--- src/rtl/code_patch_cfg_ctrl.sv ---
// Configuration controller for the code patch datapath: a shadow bank that is committed to the active
// outputs once the slave read bus has been quiet. Optional sticky LOCK bit: define CODE_PATCH_CFG_LOCK_EN.
module code_patch_cfg_ctrl #(
    parameter int ADDR_WIDTH          = 32,
    parameter int DATA_WIDTH          = 32,
    parameter int NUM_REGS            = 8,
    parameter int SUB_REGS_DATA_WIDTH = (ADDR_WIDTH > DATA_WIDTH) ? ADDR_WIDTH : DATA_WIDTH,
    parameter int QUIET_CYCLES        = 2,
    parameter int CFG_AW              = $clog2(2*NUM_REGS+2)
) (
    input  logic                                         clk_i,
    input  logic                                         rst_ni,
    input  logic                                         cfg_req_i,
    input  logic                                         cfg_we_i,
    input  logic [CFG_AW-1:0]                            cfg_addr_i,
    input  logic [SUB_REGS_DATA_WIDTH-1:0]               cfg_wdata_i,
    output logic [SUB_REGS_DATA_WIDTH-1:0]               cfg_rdata_o,
    output logic                                         cfg_ack_o,
    input  logic                                         si_read_i,
    output logic [NUM_REGS-1:0][ADDR_WIDTH-1:0]          ctl_pat_addr_o,
    output logic [NUM_REGS-1:0][SUB_REGS_DATA_WIDTH-1:0] ctl_pat_data_o,
    output logic [NUM_REGS-1:0]                          ctl_pat_pen_o,
    output logic [NUM_REGS-1:0]                          ctl_pat_nopg_o,
    output logic                                         cfg_pat_gen_o,
    output logic                                         cfg_addr_or_data_o,
    output logic                                         commit_pending_o,
    output logic                                         commit_done_o
);

    localparam int                SW         = SUB_REGS_DATA_WIDTH;
    localparam logic [CFG_AW-1:0] CTRL_IDX   = CFG_AW'(2*NUM_REGS);
    localparam logic [CFG_AW-1:0] ENABLE_IDX = CFG_AW'(2*NUM_REGS+1);
    localparam logic [7:0]        QUIET_LAST = 8'(QUIET_CYCLES-1);

    typedef enum logic [1:0] {S_IDLE, S_WAIT_QUIET, S_COMMIT} state_t;

    state_t     state, state_nx;
    logic [7:0] quiet_cnt, quiet_cnt_nx;
    logic       do_commit;

    logic [NUM_REGS-1:0][ADDR_WIDTH-1:0] sh_addr;
    logic [NUM_REGS-1:0][SW-1:0]         sh_data;
    logic [NUM_REGS-1:0]                 sh_pen, sh_nopg;
    logic                                sh_gen, sh_aod;

    logic          locked, pending, access, wr_en, ctrl_wr, commit_wr;
    logic [SW-1:0] rd_val;

    // Handshake: an access is accepted on any edge where cfg_req_i is high and cfg_ack_o is low;
    // cfg_ack_o is high for exactly the following cycle, carrying read data, and a request still
    // held during that ack cycle is only taken again on the edge after it.
    assign access    = cfg_req_i && !cfg_ack_o;
    assign wr_en     = access && cfg_we_i && !locked;
    assign ctrl_wr   = wr_en && (cfg_addr_i == CTRL_IDX);
    assign commit_wr = ctrl_wr && cfg_wdata_i[2];
    assign pending   = (state != S_IDLE);
    assign commit_pending_o = pending;

`ifdef CODE_PATCH_CFG_LOCK_EN
    logic lock_q;

    always_ff @(posedge clk_i) begin
        if (!rst_ni) begin
            lock_q <= 1'b0;
        end else if (ctrl_wr && cfg_wdata_i[3]) begin
            lock_q <= 1'b1;
        end
    end

    assign locked = lock_q;
`else
    assign locked = 1'b0;
`endif

    always_ff @(posedge clk_i) begin
        if (!rst_ni) begin
            sh_addr <= '0;
            sh_data <= '0;
            sh_pen  <= '0;
            sh_nopg <= '0;
            sh_gen  <= 1'b0;
            sh_aod  <= 1'b0;
        end else if (wr_en) begin
            for (int i = 0; i < NUM_REGS; i++) begin
                if (cfg_addr_i == CFG_AW'(2*i)) begin
                    sh_addr[i] <= cfg_wdata_i[ADDR_WIDTH-1:0];
                end
                if (cfg_addr_i == CFG_AW'(2*i+1)) begin
                    sh_data[i] <= cfg_wdata_i;
                end
            end
            if (cfg_addr_i == CTRL_IDX) begin
                sh_gen <= cfg_wdata_i[0];
                sh_aod <= cfg_wdata_i[1];
            end
            if (cfg_addr_i == ENABLE_IDX) begin
                sh_pen  <= cfg_wdata_i[NUM_REGS-1:0];
                sh_nopg <= cfg_wdata_i[2*NUM_REGS-1:NUM_REGS];
            end
        end
    end

    always_comb begin
        rd_val = '0;
        for (int i = 0; i < NUM_REGS; i++) begin
            if (cfg_addr_i == CFG_AW'(2*i)) begin
                rd_val = SW'(sh_addr[i]);
            end
            if (cfg_addr_i == CFG_AW'(2*i+1)) begin
                rd_val = sh_data[i];
            end
        end
        if (cfg_addr_i == CTRL_IDX) begin
            rd_val = SW'({locked, pending, sh_aod, sh_gen});
        end
        if (cfg_addr_i == ENABLE_IDX) begin
            rd_val = SW'({sh_nopg, sh_pen});
        end
    end

    always_ff @(posedge clk_i) begin
        if (!rst_ni) begin
            cfg_ack_o   <= 1'b0;
            cfg_rdata_o <= '0;
        end else begin
            cfg_ack_o   <= access;
            cfg_rdata_o <= (access && !cfg_we_i) ? rd_val : '0;
        end
    end

    always_ff @(posedge clk_i) begin
        if (!rst_ni) begin
            state     <= S_IDLE;
            quiet_cnt <= '0;
        end else begin
            state     <= state_nx;
            quiet_cnt <= quiet_cnt_nx;
        end
    end

    // The counter holds the number of quiet cycles already seen, so the cycle that would
    // make it reach QUIET_CYCLES moves straight to S_COMMIT.
    always_comb begin
        state_nx     = state;
        quiet_cnt_nx = quiet_cnt;
        do_commit    = 1'b0;
        case (state)
            S_IDLE: begin
                quiet_cnt_nx = '0;
                if (commit_wr) begin
                    state_nx = S_WAIT_QUIET;
                end
            end
            S_WAIT_QUIET: begin
                if (si_read_i) begin
                    quiet_cnt_nx = '0;
                end else if (quiet_cnt >= QUIET_LAST) begin
                    quiet_cnt_nx = '0;
                    state_nx     = S_COMMIT;
                end else begin
                    quiet_cnt_nx = quiet_cnt + 8'd1;
                end
            end
            S_COMMIT: begin
                do_commit    = 1'b1;
                quiet_cnt_nx = '0;
                state_nx     = S_IDLE;
            end
            default: begin
                quiet_cnt_nx = '0;
                state_nx     = S_IDLE;
            end
        endcase
    end

    always_ff @(posedge clk_i) begin
        if (!rst_ni) begin
            ctl_pat_addr_o     <= '0;
            ctl_pat_data_o     <= '0;
            ctl_pat_pen_o      <= '0;
            ctl_pat_nopg_o     <= '0;
            cfg_pat_gen_o      <= 1'b0;
            cfg_addr_or_data_o <= 1'b0;
            commit_done_o      <= 1'b0;
        end else begin
            commit_done_o <= do_commit;
            if (do_commit) begin
                ctl_pat_addr_o     <= sh_addr;
                ctl_pat_data_o     <= sh_data;
                ctl_pat_pen_o      <= sh_pen;
                ctl_pat_nopg_o     <= sh_nopg;
                cfg_pat_gen_o      <= sh_gen;
                cfg_addr_or_data_o <= sh_aod;
            end
        end
    end

endmodule

--- config.mk ---
export PLATFORM = ihp-sg13g2
export DESIGN_NAME = code_patch_cfg_ctrl
export DESIGN_NICKNAME = d
export VERILOG_FILES = /design/src/rtl/code_patch_cfg_ctrl.sv
export SDC_FILE = /design/constraint.sdc
export NUM_CORES = 2
export LEC_CHECK = 0
export BUFFER_PORTS_ARGS = -buffer_cell sg13g2_buf_2
export CAP_MARGIN = 20
export CORE_MARGIN = 24
export CORE_UTILIZATION = 50
export CTS_CLUSTER_SIZE = 6
export DETAILED_ROUTE_END_ITERATION = 7
export GPL_TIMING_DRIVEN = 0
export HOLD_SLACK_MARGIN = 0.12
export PLACE_DENSITY = 0.8
export REMOVE_ABC_BUFFERS = 1
export SETUP_SLACK_MARGIN = 0.05
export SYNTH_ARGS = -nofsm -noshare
export SYNTH_HDL_FRONTEND = slang
export SYNTH_SLANG_ARGS = --single-unit
--- constraint.sdc ---
create_clock -name clk_i -period 2.2 [get_ports clk_i]
set_input_delay 0.55 -clock clk_i [delete_from_list [all_inputs] [get_ports clk_i]]
set_output_delay 0.55 -clock clk_i [all_outputs]
set_load 0.005 [all_outputs]
* Yosys cells after proc, flatten, opt, wreduce, memory -nomap -nowiden
Index checks and enable logic that the tools add are counted.
** Storage, ports and cells
- Register bits :: 1104
- Output and inout bits :: 565
- Word-level logic and storage cells :: 128
** Operators by class
- Add/sub/neg operators :: 1
- $lt $le $gt $ge :: 1
- Eq/ne operators :: 22
- Muxes and demuxes :: 23
- Bitwise gates (word level) :: 3
- Reduce and logical (&&, ||, !) cells :: 32
** Operators by type and width (number)
- 32-bit two-way mux :: 16
- 5-bit by 4-bit equality test with 1-bit output (second input constant) :: 8
- 2-bit AND reduction :: 19
- 16-bit two-way mux :: 2
- 5-bit by 3-bit equality test with 1-bit output (second input constant) :: 4
- 5-bit by 2-bit equality test with 1-bit output (second input constant) :: 2
- 5-bit equality test (second input constant) :: 2
- 8-bit by 1-bit adder with 8-bit output (second input constant) :: 1
- 8-bit by 1-bit >= comparator with 1-bit output (second input constant) :: 1
- 4-bit OR reduction :: 2
- 2-bit two-way mux :: 3
- 2-bit inequality test (second input constant) :: 3
- 5-bit by 1-bit equality test with 1-bit output (second input constant) :: 1
- 1-bit logical AND :: 5
- 5-bit zero test :: 1
- 2-bit one-hot mux with 2 select lines :: 1
- 1-bit NOT :: 3
- 3-bit AND reduction :: 1
- 2-bit by 1-bit equality test with 1-bit output (second input constant) :: 1
- 2-bit equality test (second input constant) :: 1
- 1-bit zero test :: 2
- 2-bit zero test :: 1
- 2-bit nonzero test :: 1
- 1-bit two-way mux :: 1

* Depth between registers and ports, before layout
- Depth in word-level cells :: 19
- Mapped depth :: 11
- Depth with buffers taken out :: 5

* Worst setup path after synthesis
Ideal clock, no wire load.
- Path type :: in2reg
- From :: input cfg_addr_i[4]
- To :: register sh_data[1] in the netlist's numbering
- Setup time :: 0.117 ns
- Data arrival time :: 1.583 ns
- Path slack :: 0.499 ns
- Stages on the path :: 11
- Path buffers :: 6
- Cells stage by stage :: buf_8 > or2_1 > buf_2 > buf_8 > nor3_2 > buf_8 > nor2b_2 > buf_8 > buf_16 > mux2_1 > and2_1
** Between the ends
- Cells in the longest elaborated chain, start to end :: 2
** RTL lines
- from (decl) :: RTL line 15 : input logic [CFG_AW-1:0] cfg_addr_i,
- 5-bit by 1-bit equality test with 1-bit output :: RTL line 88 : if (cfg_addr_i == CFG_AW'(2*i+1)) begin
- 2-bit AND reduction (no line)
- to (signal, indexed assignment) :: RTL line 89 : sh_data[i] <= cfg_wdata_i;
- to (decl) :: RTL line 42 : logic [NUM_REGS-1:0][SW-1:0] sh_data;
No other way between the ends.
A chain may end at the register's enable or synchronous reset.

* Worst setup path after layout
- From :: input cfg_addr_i[0]
- To :: register sh_data[232] in the netlist's numbering
** Between the ends
- Cells in the longest elaborated chain, start to end :: 2
** RTL lines (RTL line)
- 5-bit by 4-bit equality test with 1-bit output :: 88
- 2-bit AND reduction (no line)
No other way between the ends.

==> flow_results.org <==
** Die
- Total number of placement rows :: between 100 and 150
- Top Ports :: approximately 610
- Tap cells :: 0
- Die area :: around 0.23 mm^2
- The floorplan step defined a core boundary enclosing between 0.15 and 0.2 mm^2.
- Width of the die :: 482.3 um
- Starting density of the core :: 0.5043
- The die is 482.3 um tall.

** Routing
- In the final routing, the length of wire on Metal2 measures around 140000 um.
- Initial DRT Pass Iterations :: 5
- Routed length per instance :: 41.40 um
- Using the TritonRoute via totals, the vias-per-cell ratio works out to 6.112.
- Metal3 Wirelength :: 129500 um
- Via count of the routed design :: approximately 42k
- Post-detailed-route DRC marker count :: 0
- The detailed router finished its first iteration with just over 3k violations.
- Routed wire length :: 285400 um
- Post-route ant nets :: 0
- In the detailed route, the total length drawn on Metal4 is 20050 um.

** Timing
- Setup repair after global routing left no endpoint under its margin.
- FMAX :: 454.6 MHz
- Slew Limit Fails :: 0
- Final worst-path setup slack :: just under 0.0002 ns
- Headroom to the max-slew limit came out at 0.7984.
- Clock skew on the completed layout was measured at around 0.011 ns.
- Post-route minimum period :: between 2 and 2.5 ns
- In the finished design, the share of the clock period the worst path needs comes to 0.9999.
- Setup violations remaining at the end of the flow were counted as 0.
- After routing, the total negative slack on setup checks comes to 0 ns.
- At the pin with the least slew margin, the transition time is 0.5055 ns.
- Hold Vio Cnt, Final :: 0
- Max-fanout violation count :: 1

** Power
- PwrDens :: around 430 mW/mm^2
- Lkg Pwr :: around 5100 nW
- Across the VDD grid, the largest voltage drop is between 8 and 9 mV.

** Place
- Summed over all nets, the half-perimeter wirelength after detailed placement is 214500 um.
- Number of placed instances, taps included :: ~6.6k
- Count of input and output buffers :: between 600 and 700
- Post-placement setup slack :: -3.010 ns
- The congestion estimate from routability-driven global placement came to 0.5512.

** Clocking
- For this design, the sink count on the clock tree is between 1k and 1.5k.
- At the later pin of the worst-skew pair, clock insertion delay measures roughly 0.42 ns.
- Deepest level of the CTS H-tree :: 5
- Clock tree root buffer cell :: sg13g2_buf_16
- Clock buffer count from CTS :: ~230
- Worst-path clk slew :: 0.02 ns
- Counting along the longest clock path gives a buffer depth of 4.
- Clock tree from TritonCTS :: done

** Setup path
- Cell breakdown of the critical path :: buf_2 -> buf_8 -> buf_4 -> buf_2 -> and2_1 -> nor2b_2 -> buf_4 -> buf_8 -> nor2b_2 -> buf_8 -> buf_8 -> buf_8 -> mux2_1 -> and2_1
- Critical-path top delay cell :: sg13g2_mux2_1
- The setup path with the least slack is of type in -> reg.
- By instance count, the cell type seen most on the critical path is sg13g2_buf_8.
- Critical path buffer and inverter count :: 9
- Data arrives at the worst endpoint at roughly 2.5 ns.
- For the worst setup path, the data required time is 2.50 ns.
- Critical path's largest stage delay :: approximately 0.18 ns
- Family of cells with the greatest summed delay on the critical path :: buffers and inverters
- Kind of start point of the critical path :: input port
- Highest net fanout along the worst path :: 8
- CP endpoint kind :: flop

** Synth
- For this run, the number of Yosys warnings is 1.
- Post-synthesis sequential area ratio :: 0.5736
- In this run the mean area of a mapped cell was ~20 um^2.
- Synthesis produced a netlist whose cell count is ~4.7k.
- Cell area after technology mapping :: ~0.094 mm^2
- Synthesized flop and latch total :: between 1k and 1.5k
- The netlist uses 38 different library cells.

** Finish
- Most frequent cells in the layout :: sg13g2_dfrbpq_1, sg13g2_tiehi, sg13g2_buf_2
- Fraction of layout instances using a drive strength above 1 :: 0.1778
- Post-layout nets :: about 7k
- The number of antenna diodes in the final layout is 0.
- Compared with the post-synthesis result, the final layout area differs by 26.62%.
- Excluding fillers, the count of instances in the completed layout stands at between 6k and 7k.
- Share of the core filled with cells in the final layout :: 0.6386

** Outcome
- The flow ran to the end, but the final reports show violations.
- Violated checks :: max-fanout violations

** GRT
- Across every metal layer, demand over resource in global routing totals 0.1544.
- The via count of the first global-routing pass is about 42k.
- Pin count of the biggest net entering global routing :: 17
- Global-route wire length before repair :: 390000 um
- Overall overflow remaining after global route :: 0
- Initial antenna violation count :: 0

** Hold path
- Worst min-delay path class :: reg -> reg

** Job
- Across the run, the number of max-cap violations was 0.
## final cells by class
cell class	count	area, um^2
sequential	1104	54080
fill	8656	67580
clock buffer	241	10930
timing repair buffer	1264	11900
inverter	15	81.65
tie	1111	8063
multi-input combinational	3159	34340
## logic make-up after synthesis
family,Yosys count,synth area share
AO/OA/AOI/OAI,816,0.08681
AND/OR/NAND/NOR,1802,0.1727
multiplexers,541,0.1043
buffers and inverters,479,0.06244
flip-flops,1104,0.5736
other,2,0.0001539
## report_power, final
part           internal (mW)  switching (mW)
logic                  0.220           0.858
registers               27.3          0.0197
clock network           15.9            7.09
## final timing paths
check	startpoint	to	slack (ns)	depth (start not counted)
setup / recovery	cfg_addr_i[0]	sh_data[232]	0.0002	14
hold / removal	sh_addr[17]	sh_addr[17]	0.31	2
setup reg to reg	state[1]	ctl_pat_addr_o[67]	0.14	10
hold reg to reg	sh_addr[17]	sh_addr[17]	0.31	2
## cells in the mapped netlist, drive strengths merged
cell type  count  area [um^2]
nor2         427         3117
and2         527         4781
or2            4        36.29
nand3         10        90.72
nand3b         2        25.40
nor2b        440         4050
tielo          1        7.258
tiehi          1        7.258
nand2b       138         1410
nand4         11        119.8
o21ai          1        9.072
and3          13        165.1
nand2        142         1263
inv           15        81.65
a21o           3        38.10
nor4           8        108.9
a221oi         5        72.58
mux2         540         9798
nor3          17        205.0
mux4           1        38.10
and4          61        885.4
a21oi        584         5646
buf          464         5806
dfrbpq      1104        54080
a22oi        223         2419
or3            2        25.40
## worst register-to-register path, stage delays in order, from the launching register on
cell and delay, ns:
sg13g2_dfrbpq_1 0.21, sg13g2_nor2b_1 0.14, sg13g2_buf_2 0.20, sg13g2_buf_2 0.21
sg13g2_buf_1 0.20, sg13g2_buf_2 0.19, sg13g2_buf_2 0.17, sg13g2_buf_1 0.20
sg13g2_buf_2 0.17, sg13g2_mux2_1 0.18, sg13g2_and2_1 0.08
## timing repair
item / CTS / global route
setup buffers: 24 / 1
resized for setup: 333 / 40
pin swaps: 10 / 2
hold buffers: 0 / 0
endpoints found under the setup margin: 809 / 331
## flip-flops by register name (all words and copies together), names as in the netlist
| name | flops |
|---|---|
| sh_data | 256 |
| sh_pen | 8 |
| sh_addr | 256 |
| state | 2 |
| cfg_ack_o | 1 |
| sh_gen | 1 |
| ctl_pat_addr_o | 256 |
| ctl_pat_pen_o | 8 |
| sh_nopg | 8 |
| cfg_rdata_o | 32 |
| quiet_cnt | 8 |
| commit_done_o | 1 |
| cfg_addr_or_data_o | 1 |
| cfg_pat_gen_o | 1 |
| ctl_pat_nopg_o | 8 |
| ctl_pat_data_o | 256 |
| sh_aod | 1 |
## routing by layer
| metal | part of all wire | global-route usage | vias up |
|---|---|---|---|
| Metal5 | 0.0014 | 0.0002481 | - |
| Metal2 | 0.47 | 0.3594 | 19930 |
| Metal4 | 0.070 | 0.01703 | 55 |
| Metal1 | - | - | 20140 |
| Metal3 | 0.45 | 0.2524 | 2008 |
## metrics by stage
step	total power [mW]	hold WS, ns	instance area [um^2]
6_report	51.35	0.3107	119400
2_1_floorplan	27.87	0.2629	96540
5_1_grt	52.14	0.2227	119400
4_1_cts	51.17	0.2194	119200
3_5_place_dp	28.45	0.2811	106600
3_3_place_gp	28.29	0.2744	102000
Note: power is estimated with default switching activity, not from simulation.
